## src/rtl/wb_master_cmd_if.sv

```systemverilog
// wb_master_cmd_if: bundles the command stream, the response stream and the
// Wishbone pipelined-mode bus of the wb_master_cmd initiator.
//   master modport : the initiator (accepts commands, drives Wishbone, returns responses)
//   slave  modport : the environment (command source, response sink, Wishbone target)
// Signal suffixes (_i/_o) are named from the initiator's point of view.
interface wb_master_cmd_if #(
    parameter int ADDR_W = 32,
    parameter int DATA_W = 32
);
    localparam int SEL_W = DATA_W / 8;

    // command stream
    logic              cmd_valid_i;
    logic              cmd_ready_o;
    logic              cmd_we_i;
    logic [ADDR_W-1:0] cmd_adr_i;
    logic [DATA_W-1:0] cmd_dat_i;
    logic [SEL_W-1:0]  cmd_sel_i;
    // response stream
    logic              rsp_valid_o;
    logic              rsp_ready_i;
    logic [DATA_W-1:0] rsp_dat_o;
    logic [1:0]        rsp_status_o;
    // Wishbone
    logic [ADDR_W-1:0] wb_adr_o;
    logic [DATA_W-1:0] wb_dat_o;
    logic [SEL_W-1:0]  wb_sel_o;
    logic              wb_we_o;
    logic              wb_cyc_o;
    logic              wb_stb_o;
    logic [DATA_W-1:0] wb_dat_i;
    logic              wb_ack_i;
    logic              wb_err_i;
    logic              wb_rty_i;
    logic              wb_stall_i;

    modport master (
        input  cmd_valid_i, cmd_we_i, cmd_adr_i, cmd_dat_i, cmd_sel_i,
        output cmd_ready_o,
        output rsp_valid_o, rsp_dat_o, rsp_status_o,
        input  rsp_ready_i,
        output wb_adr_o, wb_dat_o, wb_sel_o, wb_we_o, wb_cyc_o, wb_stb_o,
        input  wb_dat_i, wb_ack_i, wb_err_i, wb_rty_i, wb_stall_i
    );

    modport slave (
        output cmd_valid_i, cmd_we_i, cmd_adr_i, cmd_dat_i, cmd_sel_i,
        input  cmd_ready_o,
        input  rsp_valid_o, rsp_dat_o, rsp_status_o,
        output rsp_ready_i,
        input  wb_adr_o, wb_dat_o, wb_sel_o, wb_we_o, wb_cyc_o, wb_stb_o,
        output wb_dat_i, wb_ack_i, wb_err_i, wb_rty_i, wb_stall_i
    );
endinterface

```

## src/rtl/wb_master_cmd.sv

```systemverilog
// wb_master_cmd: single-outstanding Wishbone pipelined-mode initiator.
// Turns one valid/ready command into one Wishbone cycle, handling stall,
// ack, err and rty (bounded re-issue), with a per-attempt timeout watchdog,
// and returns the outcome on a valid/ready response stream.
// Ports:
//   clk_i  : clock
//   rst_i  : asynchronous active-high reset
//   bus    : wb_master_cmd_if.master (command in, response out, Wishbone)
// Response status: 00 OK, 01 ERR, 10 RETRY_EXHAUSTED, 11 TIMEOUT.
// All outputs come straight from flops.
module wb_master_cmd #(
    parameter int ADDR_W         = 32,
    parameter int DATA_W         = 32,
    parameter int MAX_RETRY      = 3,
    parameter int TIMEOUT_CYCLES = 255
) (
    input  logic                 clk_i,
    input  logic                 rst_i,
    wb_master_cmd_if.master      bus
);
    localparam int SEL_W = DATA_W / 8;
    localparam int RTY_W = (MAX_RETRY > 0) ? $clog2(MAX_RETRY + 1) : 1;
    localparam int TMO_W = (TIMEOUT_CYCLES > 0) ? $clog2(TIMEOUT_CYCLES + 1) : 1;
    localparam logic [RTY_W-1:0] RTY_MAX  = RTY_W'(MAX_RETRY);
    // Last counter value before the limit: the cycle in which the count
    // would reach TIMEOUT_CYCLES.
    localparam logic [TMO_W-1:0] TMO_LAST = TMO_W'((TIMEOUT_CYCLES > 0) ? TIMEOUT_CYCLES - 1 : 0);

    localparam logic [1:0] ST_OK   = 2'b00;
    localparam logic [1:0] ST_ERR  = 2'b01;
    localparam logic [1:0] ST_EXH  = 2'b10;
    localparam logic [1:0] ST_TMO  = 2'b11;

    typedef enum logic [2:0] {IDLE, REQ, WAIT, BACKOFF, RESP} state_t;

    state_t            state_q, state_d;
    logic [RTY_W-1:0]  rty_cnt_q, rty_cnt_d;
    logic [TMO_W-1:0]  tmo_cnt_q, tmo_cnt_d;
    logic              cmd_ready_q, cmd_ready_d;
    logic              rsp_valid_q, rsp_valid_d;
    logic [DATA_W-1:0] rsp_dat_q, rsp_dat_d;
    logic [1:0]        rsp_status_q, rsp_status_d;
    logic [ADDR_W-1:0] wb_adr_q, wb_adr_d;
    logic [DATA_W-1:0] wb_dat_q, wb_dat_d;
    logic [SEL_W-1:0]  wb_sel_q, wb_sel_d;
    logic              wb_we_q, wb_we_d;
    logic              wb_cyc_q, wb_cyc_d;
    logic              wb_stb_q, wb_stb_d;
    logic              tmo_hit;

    assign tmo_hit = (TIMEOUT_CYCLES != 0) && (tmo_cnt_q == TMO_LAST);

    always_comb begin
        state_d      = state_q;
        rty_cnt_d    = rty_cnt_q;
        tmo_cnt_d    = tmo_cnt_q;
        rsp_dat_d    = rsp_dat_q;
        rsp_status_d = rsp_status_q;
        wb_adr_d     = wb_adr_q;
        wb_dat_d     = wb_dat_q;
        wb_sel_d     = wb_sel_q;
        wb_we_d      = wb_we_q;

        case (state_q)
            IDLE: begin
                // cmd_ready_q (not the state) gates acceptance so nothing is
                // taken in the first cycle after reset release.
                if (bus.cmd_valid_i && cmd_ready_q) begin
                    wb_adr_d  = bus.cmd_adr_i;
                    wb_dat_d  = bus.cmd_dat_i;
                    wb_sel_d  = bus.cmd_sel_i;
                    wb_we_d   = bus.cmd_we_i;
                    rty_cnt_d = '0;
                    tmo_cnt_d = '0;
                    state_d   = REQ;
                end
            end
            REQ: begin
                // Terminations are not meaningful before the strobe is taken.
                if (tmo_hit) begin
                    rsp_status_d = ST_TMO;
                    rsp_dat_d    = '0;
                    state_d      = RESP;
                end else begin
                    if (TIMEOUT_CYCLES != 0) tmo_cnt_d = tmo_cnt_q + TMO_W'(1);
                    if (!bus.wb_stall_i) state_d = WAIT;
                end
            end
            WAIT: begin
                // err > rty > ack; any termination beats the watchdog.
                if (bus.wb_err_i) begin
                    rsp_status_d = ST_ERR;
                    rsp_dat_d    = '0;
                    state_d      = RESP;
                end else if (bus.wb_rty_i) begin
                    if (rty_cnt_q == RTY_MAX) begin
                        rsp_status_d = ST_EXH;
                        rsp_dat_d    = '0;
                        state_d      = RESP;
                    end else begin
                        rty_cnt_d = rty_cnt_q + RTY_W'(1);
                        state_d   = BACKOFF;
                    end
                end else if (bus.wb_ack_i) begin
                    rsp_status_d = ST_OK;
                    rsp_dat_d    = wb_we_q ? '0 : bus.wb_dat_i;
                    state_d      = RESP;
                end else if (tmo_hit) begin
                    rsp_status_d = ST_TMO;
                    rsp_dat_d    = '0;
                    state_d      = RESP;
                end else if (TIMEOUT_CYCLES != 0) begin
                    tmo_cnt_d = tmo_cnt_q + TMO_W'(1);
                end
            end
            BACKOFF: begin
                // Each attempt gets a fresh watchdog budget.
                tmo_cnt_d = '0;
                state_d   = REQ;
            end
            RESP: begin
                if (bus.rsp_ready_i) state_d = IDLE;
            end
            default: state_d = IDLE;
        endcase

        // Outputs are decoded from the next state so they line up with it.
        cmd_ready_d = (state_d == IDLE);
        rsp_valid_d = (state_d == RESP);
        wb_cyc_d    = (state_d == REQ) || (state_d == WAIT);
        wb_stb_d    = (state_d == REQ);
    end

    always_ff @(posedge clk_i or posedge rst_i) begin
        if (rst_i) begin
            state_q      <= IDLE;
            rty_cnt_q    <= '0;
            tmo_cnt_q    <= '0;
            cmd_ready_q  <= 1'b0;
            rsp_valid_q  <= 1'b0;
            rsp_dat_q    <= '0;
            rsp_status_q <= '0;
            wb_adr_q     <= '0;
            wb_dat_q     <= '0;
            wb_sel_q     <= '0;
            wb_we_q      <= 1'b0;
            wb_cyc_q     <= 1'b0;
            wb_stb_q     <= 1'b0;
        end else begin
            state_q      <= state_d;
            rty_cnt_q    <= rty_cnt_d;
            tmo_cnt_q    <= tmo_cnt_d;
            cmd_ready_q  <= cmd_ready_d;
            rsp_valid_q  <= rsp_valid_d;
            rsp_dat_q    <= rsp_dat_d;
            rsp_status_q <= rsp_status_d;
            wb_adr_q     <= wb_adr_d;
            wb_dat_q     <= wb_dat_d;
            wb_sel_q     <= wb_sel_d;
            wb_we_q      <= wb_we_d;
            wb_cyc_q     <= wb_cyc_d;
            wb_stb_q     <= wb_stb_d;
        end
    end

    assign bus.cmd_ready_o  = cmd_ready_q;
    assign bus.rsp_valid_o  = rsp_valid_q;
    assign bus.rsp_dat_o    = rsp_dat_q;
    assign bus.rsp_status_o = rsp_status_q;
    assign bus.wb_adr_o     = wb_adr_q;
    assign bus.wb_dat_o     = wb_dat_q;
    assign bus.wb_sel_o     = wb_sel_q;
    assign bus.wb_we_o      = wb_we_q;
    assign bus.wb_cyc_o     = wb_cyc_q;
    assign bus.wb_stb_o     = wb_stb_q;
endmodule
```

## src/flat_wrapper.sv

```systemverilog
// flat-port wrapper written by rule: the top's interface ports become plain ports
module wb_master_cmd_flat 
#(
    parameter int ADDR_W         = 32,
    parameter int DATA_W         = 32,
    parameter int MAX_RETRY      = 3,
    parameter int TIMEOUT_CYCLES = 255
)
  (clk_i, rst_i, bus_cmd_valid_i, bus_cmd_we_i, bus_cmd_adr_i, bus_cmd_dat_i, bus_cmd_sel_i, bus_cmd_ready_o, bus_rsp_valid_o, bus_rsp_dat_o, bus_rsp_status_o, bus_rsp_ready_i, bus_wb_adr_o, bus_wb_dat_o, bus_wb_sel_o, bus_wb_we_o, bus_wb_cyc_o, bus_wb_stb_o, bus_wb_dat_i, bus_wb_ack_i, bus_wb_err_i, bus_wb_rty_i, bus_wb_stall_i);
  wb_master_cmd_if #(.ADDR_W(ADDR_W), .DATA_W(DATA_W)) bus_i ();
  input  logic clk_i;
  input  logic rst_i;
  input wire logic [$bits(bus_i.cmd_valid_i)-1:0] bus_cmd_valid_i;
  input wire logic [$bits(bus_i.cmd_we_i)-1:0] bus_cmd_we_i;
  input wire logic [$bits(bus_i.cmd_adr_i)-1:0] bus_cmd_adr_i;
  input wire logic [$bits(bus_i.cmd_dat_i)-1:0] bus_cmd_dat_i;
  input wire logic [$bits(bus_i.cmd_sel_i)-1:0] bus_cmd_sel_i;
  output wire logic [$bits(bus_i.cmd_ready_o)-1:0] bus_cmd_ready_o;
  output wire logic [$bits(bus_i.rsp_valid_o)-1:0] bus_rsp_valid_o;
  output wire logic [$bits(bus_i.rsp_dat_o)-1:0] bus_rsp_dat_o;
  output wire logic [$bits(bus_i.rsp_status_o)-1:0] bus_rsp_status_o;
  input wire logic [$bits(bus_i.rsp_ready_i)-1:0] bus_rsp_ready_i;
  output wire logic [$bits(bus_i.wb_adr_o)-1:0] bus_wb_adr_o;
  output wire logic [$bits(bus_i.wb_dat_o)-1:0] bus_wb_dat_o;
  output wire logic [$bits(bus_i.wb_sel_o)-1:0] bus_wb_sel_o;
  output wire logic [$bits(bus_i.wb_we_o)-1:0] bus_wb_we_o;
  output wire logic [$bits(bus_i.wb_cyc_o)-1:0] bus_wb_cyc_o;
  output wire logic [$bits(bus_i.wb_stb_o)-1:0] bus_wb_stb_o;
  input wire logic [$bits(bus_i.wb_dat_i)-1:0] bus_wb_dat_i;
  input wire logic [$bits(bus_i.wb_ack_i)-1:0] bus_wb_ack_i;
  input wire logic [$bits(bus_i.wb_err_i)-1:0] bus_wb_err_i;
  input wire logic [$bits(bus_i.wb_rty_i)-1:0] bus_wb_rty_i;
  input wire logic [$bits(bus_i.wb_stall_i)-1:0] bus_wb_stall_i;
  assign bus_i.cmd_valid_i = bus_cmd_valid_i;
  assign bus_i.cmd_we_i = bus_cmd_we_i;
  assign bus_i.cmd_adr_i = bus_cmd_adr_i;
  assign bus_i.cmd_dat_i = bus_cmd_dat_i;
  assign bus_i.cmd_sel_i = bus_cmd_sel_i;
  assign bus_cmd_ready_o = bus_i.cmd_ready_o;
  assign bus_rsp_valid_o = bus_i.rsp_valid_o;
  assign bus_rsp_dat_o = bus_i.rsp_dat_o;
  assign bus_rsp_status_o = bus_i.rsp_status_o;
  assign bus_i.rsp_ready_i = bus_rsp_ready_i;
  assign bus_wb_adr_o = bus_i.wb_adr_o;
  assign bus_wb_dat_o = bus_i.wb_dat_o;
  assign bus_wb_sel_o = bus_i.wb_sel_o;
  assign bus_wb_we_o = bus_i.wb_we_o;
  assign bus_wb_cyc_o = bus_i.wb_cyc_o;
  assign bus_wb_stb_o = bus_i.wb_stb_o;
  assign bus_i.wb_dat_i = bus_wb_dat_i;
  assign bus_i.wb_ack_i = bus_wb_ack_i;
  assign bus_i.wb_err_i = bus_wb_err_i;
  assign bus_i.wb_rty_i = bus_wb_rty_i;
  assign bus_i.wb_stall_i = bus_wb_stall_i;
  wb_master_cmd #(.ADDR_W(ADDR_W), .DATA_W(DATA_W), .MAX_RETRY(MAX_RETRY), .TIMEOUT_CYCLES(TIMEOUT_CYCLES)) u_core (.clk_i(clk_i), .rst_i(rst_i), .bus(bus_i));
endmodule
```

## config.mk

```make
export PLATFORM = ihp-sg13g2
export DESIGN_NAME = wb_master_cmd_flat
export DESIGN_NICKNAME = d
export VERILOG_FILES = /design/src/rtl/wb_master_cmd_if.sv /design/src/rtl/wb_master_cmd.sv /design/src/flat_wrapper.sv
export SDC_FILE = /design/constraint.sdc
export NUM_CORES = 1
export LEC_CHECK = 0
export ABC_CLOCK_PERIOD_IN_PS = 3000
export BUFFER_PORTS_ARGS = -buffer_cell sg13g2_buf_2
export CAP_MARGIN = 20
export CORE_ASPECT_RATIO = 1.5
export CORE_MARGIN = 18
export CORE_UTILIZATION = 49
export CTS_CLUSTER_SIZE = 7
export DETAILED_ROUTE_END_ITERATION = 10
export PLACE_DENSITY = 0.81
export SETUP_SLACK_MARGIN = 0.5
export SLEW_MARGIN = 15
export SYNTH_ARGS = -nofsm -noshare
export SYNTH_HDL_FRONTEND = slang
export SYNTH_SLANG_ARGS = --single-unit
```

## constraint.sdc

```tcl
create_clock -name clk_i -period 3 [get_ports clk_i]
set_input_delay 0.45 -clock clk_i [delete_from_list [all_inputs] [get_ports clk_i]]
set_output_delay 0.45 -clock clk_i [all_outputs]
set_load 0.005 [all_outputs]
```

== Word-level counts from Yosys, hierarchy flattened ==
Index checks and enable logic that the tools add are counted.

* Bits in registers: 120
* Input port bits: 109
* Output and inout port bits: 107

* Add/sub/neg operators: 2
* Eq/ne operators: 16
* Muxes and demuxes: 34
* Reductions and logical operators: 11

{| class="wikitable"
|+ Operators with widths
! cell !! number
|-
| two-way mux 32 bit || 6
|-
| one-hot mux 32 bit (2 select lines) || 1
|-
| two-way mux 8 bit || 5
|-
| one-hot mux 8 bit (4 select lines) || 1
|-
| two-way mux 3 bit || 9
|-
| two-way mux 2 bit || 9
|-
| one-hot mux 3 bit (5 select lines) || 1
|-
| != test 2 bit, second input constant || 5
|-
| AND reduction 5 bit || 2
|-
| == test 3 x 2 -> 1 bit, second input constant || 3
|-
| adder 8 x 1 -> 8 bit, second input constant || 1
|-
| == test 8 bit, second input constant || 1
|-
| one-hot mux 2 bit (2 select lines) || 2
|-
| == test 3 x 1 -> 1 bit, second input constant || 2
|-
| == test 3 bit, second input constant || 2
|-
| zero test 3 bit || 2
|-
| != test 4 x 3 -> 1 bit, second input constant || 1
|-
| AND reduction 2 bit || 2
|-
| nonzero test 2 bit || 2
|-
| nonzero test 4 bit || 1
|-
| adder 2 x 1 -> 2 bit, second input constant || 1
|-
| == test 2 bit, second input constant || 1
|-
| != test 2 x 1 -> 1 bit, second input constant || 1
|-
| logical AND 1 bit || 1
|-
| logical OR 1 bit || 1
|}

== Depth between registers and ports, before layout ==
Gate-level depths: netlist (run 1).

* Depth after elaboration: 8
* Mapped depth: 7
* Gate-level depth less buffers: 5

== Worst setup path after synthesis (run 1) ==
OpenSTA, ideal clock, no wires.

* Path type: in2reg
* Start: in bus_wb_ack_i
* End: reg u_core.tmo_cnt_q[3]
* Setup time: 0.128 ns
* Arrival time: 1.192 ns
* Data required time: 2.872 ns
* Setup slack: 1.681 ns
* Cell stages on the path: 6
* Path buffers: 1
* Path through: nor2_1 -> nand4_1 -> a221oi_1 -> buf_1 -> nand4_1 -> a22oi_1

* Longest elaborated chain between the ends: 2

{| class="wikitable"
|+ Ends and longest elaborated chain
! item !! RTL line !! RTL
|-
| start, declared || flat_wrapper.sv:30 || <nowiki>input wire logic [$bits(bus_i.wb_ack_i)-1:0] bus_wb_ack_i;</nowiki>
|-
| != test 2 bit (no source line) || n/a ||
|-
| AND reduction 5 bit (no source line) || n/a ||
|-
| end signal, assigned || wb_master_cmd.sv:152 || <nowiki>tmo_cnt_q <= tmo_cnt_d;</nowiki>
|-
| end, declared || wb_master_cmd.sv:38 || <nowiki>logic [TMO_W-1:0] tmo_cnt_q, tmo_cnt_d;</nowiki>
|}

No other way between the ends.
A chain may end at the register's enable or synchronous reset.

== Final worst setup path (run 1) ==
* Start: reg u_core.tmo_cnt_q[2]
* End: reg u_core.rsp_dat_q[21], in the netlist u_core.bus.rsp_dat_o[21]

* Longest elaborated chain between the ends: 6

{| class="wikitable"
|+ Ends and longest elaborated chain
! item !! RTL line !! RTL
|-
| == test 8 bit (*) || wb_master_cmd.sv:51 || <nowiki>assign tmo_hit = (TIMEOUT_CYCLES != 0) && (tmo_cnt_q == TMO_LAST);</nowiki>
|-
| two-way mux 32 bit (*) || n/a ||
|-
| two-way mux 32 bit (3 in series) || n/a ||
|-
| one-hot mux 32 bit (2 select lines) (*) || n/a ||
|-
| end signal, assigned || wb_master_cmd.sv:155 || <nowiki>rsp_dat_q <= rsp_dat_d;</nowiki>
|-
| end, declared || wb_master_cmd.sv:41 || <nowiki>logic [DATA_W-1:0] rsp_dat_q, rsp_dat_d;</nowiki>
|}

Mark *: on every way between the ends. The rest lies on a longest branch, timed or not.

==> results of run 1 <==
-- path summary, 6_finish.rpt --
kind / from / end / slack, ns / depth (start not counted)
worst max-delay path: u_core.tmo_cnt_q[2] / u_core.bus.rsp_dat_o[21] / 1.29 / 7
worst min register to register: u_core.bus.rsp_dat_o[31] / u_core.bus.rsp_dat_o[31] / 0.29 / 2
worst min-delay path: bus_wb_dat_i[1] / u_core.bus.rsp_dat_o[1] / 0.25 / 3
worst max register to register: u_core.tmo_cnt_q[2] / u_core.bus.rsp_dat_o[21] / 1.29 / 7
max in group asynchronous: rst_i / u_core.bus.wb_adr_o[29] / 1.86 / 5
min in group asynchronous: rst_i / u_core.bus.wb_adr_o[31] / 0.33 / 2
-- where the power goes --
part / internal (W) / switching [W]
registers: 0.00313 / 0.000268
clock network: 0.00159 / 0.000619
logic: 0.000853 / 0.000645
total: 0.00557 / 0.00153
-- per-stage QoR --
| stage | total power (W) | setup slack, ns |
|---|---|---|
| after floorplan | 0.00417 | 1.30 |
| after global placement | 0.00485 | 1.24 |
| after detailed placement | 0.00491 | 1.14 |
| after CTS | 0.00715 | 1.30 |
| after global routing | 0.00740 | 1.15 |
| final | 0.00711 | 1.29 |
-- synthesized netlist by cell type --
cell type / instances
sg13g2_buf_8: 1
sg13g2_nor4_2: 1
sg13g2_nand2_1: 44
sg13g2_dfrbpq_1: 119
sg13g2_nor2_1: 11
sg13g2_inv_1: 46
sg13g2_or3_1: 1
sg13g2_mux2_1: 69
sg13g2_a22oi_1: 8
sg13g2_a221oi_1: 2
sg13g2_buf_16: 3
sg13g2_a21oi_1: 8
sg13g2_nor3_1: 3
sg13g2_nand2b_1: 6
sg13g2_and4_1: 3
sg13g2_nand3b_1: 1
sg13g2_o21ai_1: 41
sg13g2_or2_1: 3
sg13g2_a21o_1: 3
sg13g2_nor2_2: 1
sg13g2_xor2_1: 1
sg13g2_and2_1: 6
sg13g2_nor2b_1: 2
sg13g2_nor4_1: 2
sg13g2_nand3_1: 4
sg13g2_buf_2: 8
sg13g2_buf_1: 6
sg13g2_nor2b_2: 1
sg13g2_nand4_1: 4
-- layout make-up --
class	instances	area, um^2
Inverter	46	252
Timing Repair Buffer	254	2240
Multi-Input combinational cell	225	2660
Sequential cell	119	5830
Clock inverter	9	49.0
Fill cell	772	5410
Clock buffer	49	1500
-- routing by layer --
metal	track usage	up-vias	wire length [um]
Metal3	0.153	88	9560
Metal5	0	-	8
Metal4	0.00214	4	525
Metal1	-	2059	-
Metal2	0.240	1852	11000
-- logic make-up (layout without fill, tap and decap cells) --
kind of cell | Yosys count | in the layout
flip-flops | 119 | 119
AO/OA/AOI/OAI | 62 | 62
multiplexers | 69 | 69
AND/OR/NAND/NOR | 93 | 93
buffers and inverters | 64 | 358
XOR/XNOR | 1 | 1
-- registers in the layout (all words and copies together) (netlist names) --
name	cells
u_core.bus.rsp_status_o	2
u_core.bus.wb_cyc_o	1
u_core.state_q	2
u_core.bus.wb_stb_o	1
u_core.rty_cnt_q	2
u_core.bus.wb_dat_o	32
u_core.bus.wb_sel_o	4
u_core.bus.cmd_ready_o	1
u_core.bus.wb_adr_o	32
u_core.bus.rsp_valid_o	1
u_core.bus.rsp_dat_o	32
u_core.tmo_cnt_q	8
u_core.bus.wb_we_o	1
-- critical path, stage by stage (launching register included) --
cell and delay [ns]:
sg13g2_dfrbpq_1 0.23, sg13g2_and4_1 0.20, sg13g2_nand4_1 0.21, sg13g2_a221oi_1 0.21, sg13g2_or2_1 0.22, sg13g2_buf_1 0.20
sg13g2_buf_1 0.20, sg13g2_o21ai_1 0.10
==> reports/metrics.sh, run 1 <==
SHARE_OF_LAYOUT_CELLS_ABOVE_DRIVE_STRENGTH_1=0.383
HOLD-WORST-SLACK_NS=0.248
GP_ROUTABILITY_CONGESTION=0.569
POST_DP_CELL_AREA_MM2=0.0110
CLOCKROOTBUFFER='sg13g2_buf_8'
STD_CELL_ROWS=43
DP_HPWL_MM=16.3
CTS_MAX_PATH_BUFFERS=3
ANTENNA_FOUND_INITIAL=0
DRC=0
YOSYSWARNINGS=1
FLOORPLAN.DIE.WIDTH_UM=147
WORST_SETUP_PATH_END_KIND='flip-flop'
P_LEAK_nW=449
SYNTH_COMPOUND_GATE_AREA_SHARE=0.0664
MAX-SLEW-MARGIN-REL=0.795
CLKSLEWWORSTSETUPHOLDPATHS_NS=0.02
FINAL-INSTANCE-COUNT-EXCL-FILL=702
INITIALDRTVIOLATIONCOUNT=189
FINAL_CELL_AREA_MM2=0.0125
DR.PASS1.ITERS=4
GRTUSAGETOTAL=0.0963
SYNTH_AREA_PER_CELL_UM2=22.1
PIN_COUNT=216
HOLD_PATH_CLASS='in2reg'
GRT_START_MAX_NET_PINS=17
CLOCK_SINK_COUNT=119
MOST_FREQUENT_CELLS_IN_THE_LAYOUT='sg13g2_buf_2, sg13g2_dfrbpq_1, sg13g2_mux2_1'
SYNTH_NETS=517
FINALMAXSLEWVIOLATIONS=0
VIAS_PER_CELL=5.70
NETLIST.AREA_LEADER.SHARE=0.647
CLOCK.FMAX_MHz=584
PEAKVDDDROP_mV=12.7
FIRST_GLOBAL_VIAS=4250
OVERFLOW=0
CTS-BUFFERS-INSERTED=49
POSTSYNTHREGISTERBITS=119
YOSYS.CELL_TYPES.COUNT=29
MAX_CAP_VIOLATIONS=0
POST-ROUTE-PERIOD-UTIL=0.570
WORST_PATH_FANOUT_MAX=8
CRITICAL_PATH.STARTPOINT_TYPE='flip-flop'
PLACE.DETAILED.INSTANCES=644
POWER.DENSITY_mW_PER_MM2=567
NUM_VIAS=4003
SYNTHSIMPLEGATEAREAFRAC=0.0883
SHARE_OF_THE_YOSYS_CHIP_AREA_BELONGING_TO_REGISTERS=0.647
AREA_SHARE_OF_XOR_XNOR_CELLS_IN_THE_SYNTHESIZED_DESIGN=0.00161
HOLDBUFCOUNTCTS=0
CTS_SETUP_BUFFERS=0
SETUP_VIOL=0
CTS-HTREE-LEVELS=5
STARTING_DENSITY_OF_THE_CORE=0.503
SYNTH_CELLS=408
FLOORPLAN.TAPCELLS=0
ANTENNA_LEFT=0
DIODES=0
PORTBUFFERS=215
SYNTH_COMB_AREA_LEADER='multiplexers'
VIOLATIONS='max-fanout violations'
FANOUT_VIOLATIONS=1
GRT_PASS1_WL_MM=31.6
LAYOUT-AREA-OVERHEAD-VS-SYNTH_PCT=39.0
DIE_HEIGHT_UM=202
REQUIRED_NS=3.24
CTS_TREE='done'
TIMING_WORST_SETUP_PATH_TYPE='reg2reg'
ROUTED_WL_MM=21.1
DIE_AREA_MM2=0.0297
CORE_AREA_MM2=0.0179
POST-SYNTH-TOP-AREA-CELL='sg13g2_dfrbpq_1'
POST-ROUTE-MIN-PERIOD_NS=1.71
TNS_NS=0
POST-ROUTE-UTIL=0.699
CLOCK_LATENCY_NS=0.37
YOSYS-MUX-AREA-FRACTION=0.139
FIN_WORST_SKEW_NS=0.00602
LAYOUT.CELLS.MOST_COMMON='sg13g2_buf_2'
FINALNETCOUNT=804
CP_DATA_ARRIVAL_TIME_NS=1.95
RSZ0062_AT_GRT='no'
POST_CTS_RESIZE_COUNT=0
AVGROUTEDWIREPERCELL_UM=30.0
OUTCOME='complete, but fails checks'
SYNTH.AREA.TOP_CELLS='sg13g2_dfrbpq_1, sg13g2_mux2_1, sg13g2_o21ai_1'
POST_SYNTH_INSTANCE_AREA_MM2=0.00902
FINAL_HOLD_VIOL_COUNT=0
WORST-SLEW-PIN-TRANSITION_NS=0.514
Power figures use the tool's default switching activity.
==> inputs of run 2 (changes only) <==
- ABC_CLOCK_PERIOD_IN_PS: 3000 -> 1600
- clock period: 3 -> 1.6 ns (I/O delays scaled with it)
==> run 2 against run 1 <==
Against the previous run: combinational power increased to 2.5 times the previous value; highest routed layer is now Metal4; sequential power rose by 87%; largest cell class unchanged; worst setup slack lost 0.98 ns; cell area increased by 10%; count of clock-buffer cells in the layout rose by 1; non-clock buffer count increased by 59; the run still ends with max-fanout violations unresolved.
==> reports/metrics.sh, run 2 (synthesized netlist as in run 1, its figures left out) <==
CTS_TREE='done'  # unchanged
STD_CELL_ROWS=43  # unchanged
FANOUT_VIOLATIONS=1  # unchanged
WORST_SETUP_PATH_END_KIND='flip-flop'  # unchanged
DP_HPWL_MM=15.9  # was 16.3 mm
CELL_BY_CELL_TRACE_OF_THE_CRITICAL_PATH='and4_1 -> nand4_1 -> a221oi_1 -> buf_1 -> buf_2 -> buf_2 -> buf_1 -> nor2_2 -> a21oi_2'  # was and4_1 -> nand4_1 -> a221oi_1 -> or2_1 -> buf_1 -> buf_1 -> o21ai_1
CTS-BUFFERS-INSERTED=49  # unchanged
CRITICAL_PATH.TOP_DELAY_FAMILY='simple AND/OR/NAND/NOR gates'  # unchanged
SHARE_OF_LAYOUT_CELLS_ABOVE_DRIVE_STRENGTH_1=0.432  # was 0.383
OUTCOME='complete, but fails checks'  # unchanged
CTS_MAX_PATH_BUFFERS=3  # unchanged
POST-ROUTE-UTIL=0.768  # was 0.699
LAYOUT.CELLS.MOST_COMMON='sg13g2_buf_2'  # unchanged
DRC=0  # unchanged
REQUIRED_NS=1.83  # was 3.24 ns
WORST_PATH_FANOUT_MAX=2  # was 8
ANTENNA_FOUND_INITIAL=0  # unchanged
MOST_FREQUENT_CELLS_IN_THE_LAYOUT='sg13g2_buf_2, sg13g2_dfrbpq_1, sg13g2_mux2_1'  # unchanged
FINALNETCOUNT=863  # was 804
DIODES=0  # unchanged
TNS_NS=0  # unchanged
FINALMAXSLEWVIOLATIONS=0  # unchanged
AVGROUTEDWIREPERCELL_UM=29.3  # was 30.0 um
HOLD_PATH_CLASS='in2reg'  # unchanged
P_LEAK_nW=410  # was 449 nW
OVERFLOW=0  # unchanged
POST-ROUTE-MIN-PERIOD_NS=1.29  # was 1.71 ns
FINAL_HOLD_VIOL_COUNT=0  # unchanged
PIN_COUNT=216  # unchanged
STARTING_DENSITY_OF_THE_CORE=0.503  # unchanged
CP_DATA_ARRIVAL_TIME_NS=1.53  # was 1.95 ns
CRITICAL_PATH.SLOWEST_CELL='sg13g2_a221oi_1'  # was sg13g2_dfrbpq_1
INITIALDRTVIOLATIONCOUNT=220  # was 189
VIOLATIONS='max-fanout violations'  # unchanged
CLOCKROOTBUFFER='sg13g2_buf_8'  # unchanged
CORE_AREA_MM2=0.0179  # unchanged
MAX-SLEW-MARGIN-REL=0.855  # was 0.795
FLOORPLAN.TAPCELLS=0  # unchanged
ANTENNA_LEFT=0  # unchanged
DIE_AREA_MM2=0.0297  # unchanged
SETUP_VIOL=0  # unchanged
NUM_VIAS=4253  # was 4003
DELAY_OF_THE_SLOWEST_CRITICAL_PATH_STAGE_NS=0.24  # was 0.23 ns
CRITICAL_PATH_BUF_INV_COUNT=4  # was 2
PORTBUFFERS=215  # unchanged
VIAS_PER_CELL=5.58  # was 5.70
DIE_HEIGHT_UM=202  # unchanged
ROUTED_WL_MM=22.3  # was 21.1 mm
GRT_START_MAX_NET_PINS=17  # unchanged
MAX_CAP_VIOLATIONS=0  # unchanged
FIN_WORST_SKEW_NS=0.00918  # was 0.00602 ns
GP_ROUTABILITY_CONGESTION=0.588  # was 0.569
CRITICAL_PATH.STARTPOINT_TYPE='flip-flop'  # unchanged
CLOCK_LATENCY_NS=0.36  # was 0.37 ns
HOLDBUFCOUNTCTS=0  # unchanged
DR.PASS1.ITERS=4  # unchanged
RSZ0062_AT_GRT='yes'  # was no
POST-ROUTE-PERIOD-UTIL=0.808  # was 0.570
CTS-HTREE-LEVELS=5  # unchanged
LAYOUT-AREA-OVERHEAD-VS-SYNTH_PCT=52.9  # was 39.0%
R2R_SETUP_SLACK_NS=0.31  # was 1.29 ns
GRT_PASS1_WL_MM=32.1  # was 31.6 mm
CLOCK_SINK_COUNT=119  # unchanged
GRTUSAGETOTAL=0.0970  # was 0.0963
WORST-SLEW-PIN-TRANSITION_NS=0.363  # was 0.514 ns
CLKSLEWWORSTSETUPHOLDPATHS_NS=0.02  # about the same
PEAKVDDDROP_mV=11.6  # was 12.7 mV
FLOORPLAN.DIE.WIDTH_UM=147  # unchanged
FIRST_GLOBAL_VIAS=4341  # was 4250
POWER.DENSITY_mW_PER_MM2=1040  # was 567 mW/mm^2
CLOCK.FMAX_MHz=774  # was 584 MHz
TIMING_WORST_SETUP_PATH_TYPE='reg2reg'  # unchanged
## run 2: cell types whose count changed in the layout (fill, tap and decap cells not counted), sizes merged
cell	change
buf	+60
## run 2: power breakdown
group | switching, W | total, W | internal, W
logic | 0.00146 | 0.00379 | 0.00233
clock network | 0.00115 | 0.00413 | 0.00298
registers | 0.000485 | 0.00637 | 0.00589
## run 2: final timing paths
path	start	to	cells past startpoint
setup reg to reg	u_core.tmo_cnt_q[1]	u_core.bus.rsp_status_o[0]	9
max in group asynchronous	rst_i	u_core.bus.wb_dat_o[1]	4
setup / recovery	u_core.tmo_cnt_q[1]	u_core.bus.rsp_status_o[0]	9
hold / removal	bus_wb_dat_i[1]	u_core.bus.rsp_dat_o[1]	3
hold reg to reg	u_core.rty_cnt_q[1]	u_core.rty_cnt_q[1]	2
min in group asynchronous	rst_i	u_core.bus.rsp_dat_o[26]	3
## run 2: cell type report
type / count / area, um^2
sequential: 119 / 5840
fill: 671 / 4160
timing repair buffer: 313 / 3400
multi-input combinational: 225 / 2730
clock buffer: 50 / 1510
inverter: 46 / 256
clock inverter: 9 / 49.0
## run 2: metal layers
metal,GRT usage,wire length [um],vias to the layer above,part of all wire
Metal5,0,0,-,0
Metal4,0.00305,1100,0,0.049
Metal3,0.143,9110,151,0.41
Metal2,0.255,12100,1926,0.54
Metal1,-,-,2176,-
## run 2: metrics by stage
stage               setup slack (ns)  area [um^2]  power, W  hold WS, ns  instances
global placement               0.200        11100   0.00910        0.283        656
floorplan                      0.464         9030   0.00782        0.270        408
CTS                            0.375        13200    0.0138       0.0258        746
finish                         0.307        13800    0.0143       0.0399        762
detailed placement             0.149        11100   0.00923        0.290        656
global route                   0.196        13800    0.0149       0.0179        762
## run 2: repair_timing
item / 4_1_cts / 5_1_grt
resized for setup: 49 / 41
setup buffers: 31 / 16
setup endpoints to repair: 110 / 113
pin swaps: 17 / 18
## run 2: worst register-to-register path, delay by kind of cell (launching register included)
kind            cells  stage delay [ns]
compound gates      2             0.29
buf+inv             4             0.34
flops               1             0.19
simple gates        3             0.34
==> inputs of run 3 (changes only) <==
- ABC_CLOCK_PERIOD_IN_PS: 1600 -> 1200
- clock period: 1.6 -> 1.2 ns (I/O delays scaled with it)
==> run 3 against run 2 <==
Against the previous run: the run ends with max-fanout violations, negative setup slack unresolved; maximum frequency decreased by 5.8%; count of clock-buffer cells in the layout increased by 1; hold slack got worse by 0.024 ns; die area unchanged; combinational power increased by 98%; power increased by 55%; utilization increased by 15 points; global-route usage increased by 3.5 points; final cell count increased by 25%; critical path depth decreased by 2; sequential power increased by 40%; largest cell class is now buffers.
==> reports/metrics.sh, run 3 (synthesized netlist as in run 1, its figures left out) <==
WORST_PATH_FANOUT_MAX=6  # was 2
R2R_SETUP_SLACK_NS=-0.17  # was 0.31 ns
ENDPOINT='u_core.tmo_cnt_q[6]'  # was u_core.bus.rsp_status_o[0]
FLOORPLAN.DIE.WIDTH_UM=147  # unchanged
FINAL_HOLD_VIOL_COUNT=0  # unchanged
POST_DP_CELL_AREA_MM2=0.0115  # was 0.0111 mm^2
STD_CELL_ROWS=43  # unchanged
POST-ROUTE-PERIOD-UTIL=1.14  # was 0.808
FLOORPLAN.TAPCELLS=0  # unchanged
FIN_WORST_SKEW_NS=0.0135  # was 0.00918 ns
FIRST_GLOBAL_VIAS=5201  # was 4341
NUM-FILL-CELLS=318  # was 671
CTS_MAX_PATH_BUFFERS=3  # unchanged
CRITICAL_PATH.STARTPOINT_TYPE='flip-flop'  # unchanged
SHARE_OF_LAYOUT_CELLS_ABOVE_DRIVE_STRENGTH_1=0.423  # was 0.432
LAYOUT-AREA-OVERHEAD-VS-SYNTH_PCT=83.6  # was 52.9%
LAYOUT_SETUP_WS_NS=-0.172  # was 0.307 ns
FINALNETCOUNT=1050  # was 863
POST-ROUTE-MIN-PERIOD_NS=1.37  # was 1.29 ns
DR.PASS1.ITERS=5  # was 4
ANTENNA_FOUND_INITIAL=0  # unchanged
FINAL_CELL_AREA_MM2=0.0166  # was 0.0138 mm^2
CTS-HTREE-LEVELS=5  # unchanged
TIMING_WORST_SETUP_PATH_TYPE='reg2reg'  # unchanged
GRTUSAGETOTAL=0.132  # was 0.0970
CLOCKROOTBUFFER='sg13g2_buf_8'  # unchanged
MOST_FREQUENT_CELLS_IN_THE_LAYOUT='sg13g2_buf_2, sg13g2_buf_1, sg13g2_buf_8'  # was sg13g2_buf_2, sg13g2_dfrbpq_1, sg13g2_mux2_1
WORST-SLEW-PIN-TRANSITION_NS=0.290  # was 0.363 ns
CLOCK_LATENCY_NS=0.37  # was 0.36 ns
VIAS_PER_CELL=6.59  # was 5.58
TIMING.CRITICAL_PATH.FROM='u_core.state_q[0]'  # was u_core.tmo_cnt_q[1]
CORE_AREA_MM2=0.0179  # unchanged
POWER.DENSITY_mW_PER_MM2=1340  # was 1040 mW/mm^2
GP_ROUTABILITY_CONGESTION=0.615  # was 0.588
DP_HPWL_MM=17.0  # was 15.9 mm
OUTCOME='complete, but fails checks'  # unchanged
TNS_NS=-1.17  # was 0 ns
OVERFLOW=0  # unchanged
GRT_START_MAX_NET_PINS=17  # unchanged
ROUTED_WL_MM=38.9  # was 22.3 mm
CLOCK.FMAX_MHz=729  # was 774 MHz
PEAKVDDDROP_mV=18.7  # was 11.6 mV
AVGROUTEDWIREPERCELL_UM=40.9  # was 29.3 um
DRC=0  # unchanged
CLKSLEWWORSTSETUPHOLDPATHS_NS=0.03  # was 0.02 ns
INITIALDRTVIOLATIONCOUNT=724  # was 220
P_LEAK_nW=334  # was 410 nW
STARTING_DENSITY_OF_THE_CORE=0.503  # unchanged
MAX-SLEW-MARGIN-REL=0.884  # was 0.855
MAX_CAP_VIOLATIONS=0  # unchanged
GRT_PASS1_WL_MM=42.4  # was 32.1 mm
RR_ENDPOINT='u_core.tmo_cnt_q[6]'  # was u_core.bus.rsp_status_o[0]
DIE_AREA_MM2=0.0297  # unchanged
DIODES=0  # unchanged
NUM_VIAS=6263  # was 4253
CTS-BUFFERS-INSERTED=49  # unchanged
REG2REG_FROM='u_core.state_q[0]'  # was u_core.tmo_cnt_q[1]
PORTBUFFERS=215  # unchanged
ANTENNA_LEFT=0  # unchanged
CP_DATA_ARRIVAL_TIME_NS=1.60  # was 1.53 ns
CLOCK_SINK_COUNT=119  # unchanged
VIOLATIONS='max-fanout violations, negative setup slack'  # was max-fanout violations
DIE_HEIGHT_UM=202  # unchanged
FANOUT_VIOLATIONS=1  # unchanged
PIN_COUNT=216  # unchanged
HOLD_PATH_CLASS='in2reg'  # unchanged
R2R_CELLS=7  # was 9
WORST_SETUP_PATH_END_KIND='flip-flop'  # unchanged
LAYOUT.CELLS.MOST_COMMON='sg13g2_buf_2'  # unchanged
DPL_WORST_SLACK_NS=-0.0573  # was 0.149 ns
SETUP_VIOL=22  # was 0
FINALMAXSLEWVIOLATIONS=0  # unchanged
CTS_TREE='done'  # unchanged
RSZ0062_AT_GRT='yes'  # unchanged
REQUIRED_NS=1.42  # was 1.83 ns
## run 3: cell count changes in the layout (fill, tap and decap cells not counted), sizes merged
cell	before	now
dlygate4sd3	0	68
buf	363	483
## run 3: area by class of cell
cell class	instances	area (um^2)	area share
inverters	46	269	0.0162
multi-input cells	225	2740	0.166
clock buffers	51	1520	0.0917
repair buffers	500	6020	0.364
clock inverters	9	49.0	0.00296
flip-flops and latches	119	5950	0.360
## run 3: power by group
group          internal [W]  total [W]  switching (W)
logic               0.00453    0.00752        0.00298
registers           0.00802    0.00892       0.000899
clock network       0.00399    0.00579        0.00180
## run 3: layer usage
layer / part of all wire / GRT usage / wire length, um
Metal5: 0.0017 / 0 / 66
Metal4: 0.14 / 0.0122 / 5490
Metal3: 0.33 / 0.159 / 13000
Metal2: 0.52 / 0.384 / 20300
## run 3: what timing repair did
action | 4_1_cts | 5_1_grt
resized for setup | 71 | 93
setup endpoints to repair | 226 | 226
pin swaps | 17 | 22
cloned | 0 | 0
setup buffers | 99 | 50
endpoints found under the hold margin | 52 | 16
hold buffers | 52 | 16
## run 3: worst min-delay path by stage
stage,start,cells past startpoint,endpoint
finish,bus_wb_dat_i[12],3,u_core.bus.rsp_dat_o[12]
global route,bus_wb_dat_i[12],3,u_core.bus.rsp_dat_o[12]
CTS,bus_cmd_adr_i[22],2,u_core.bus.wb_adr_o[22]
detailed placement,u_core.bus.rsp_dat_o[20],2,u_core.bus.rsp_dat_o[20]
global placement,u_core.bus.rsp_dat_o[19],2,u_core.bus.rsp_dat_o[19]
floorplan,u_core.rty_cnt_q[1],2,u_core.rty_cnt_q[1]
## run 3: through the flow
stage          utilization  hold slack (ns)  power (W)  std cells
4_1_cts              0.849         0.000267     0.0198        884
5_1_grt              0.923          -0.0277     0.0228        950
2_1_floorplan            -            0.272     0.0108        408
6_report             0.923           0.0155     0.0222        950
3_3_place_gp         0.640            0.283     0.0126        673
3_5_place_dp         0.640            0.287     0.0127        673
## run 3: worst max-delay path, stage by stage (launching register included)
cell and delay [ns]:
sg13g2_dfrbpq_2 0.22, sg13g2_nor2_2 0.12, sg13g2_nand4_1 0.21, sg13g2_a221oi_1 0.18, sg13g2_buf_2 0.16, sg13g2_buf_2 0.11
sg13g2_nand3_1 0.12, sg13g2_a22oi_1 0.12
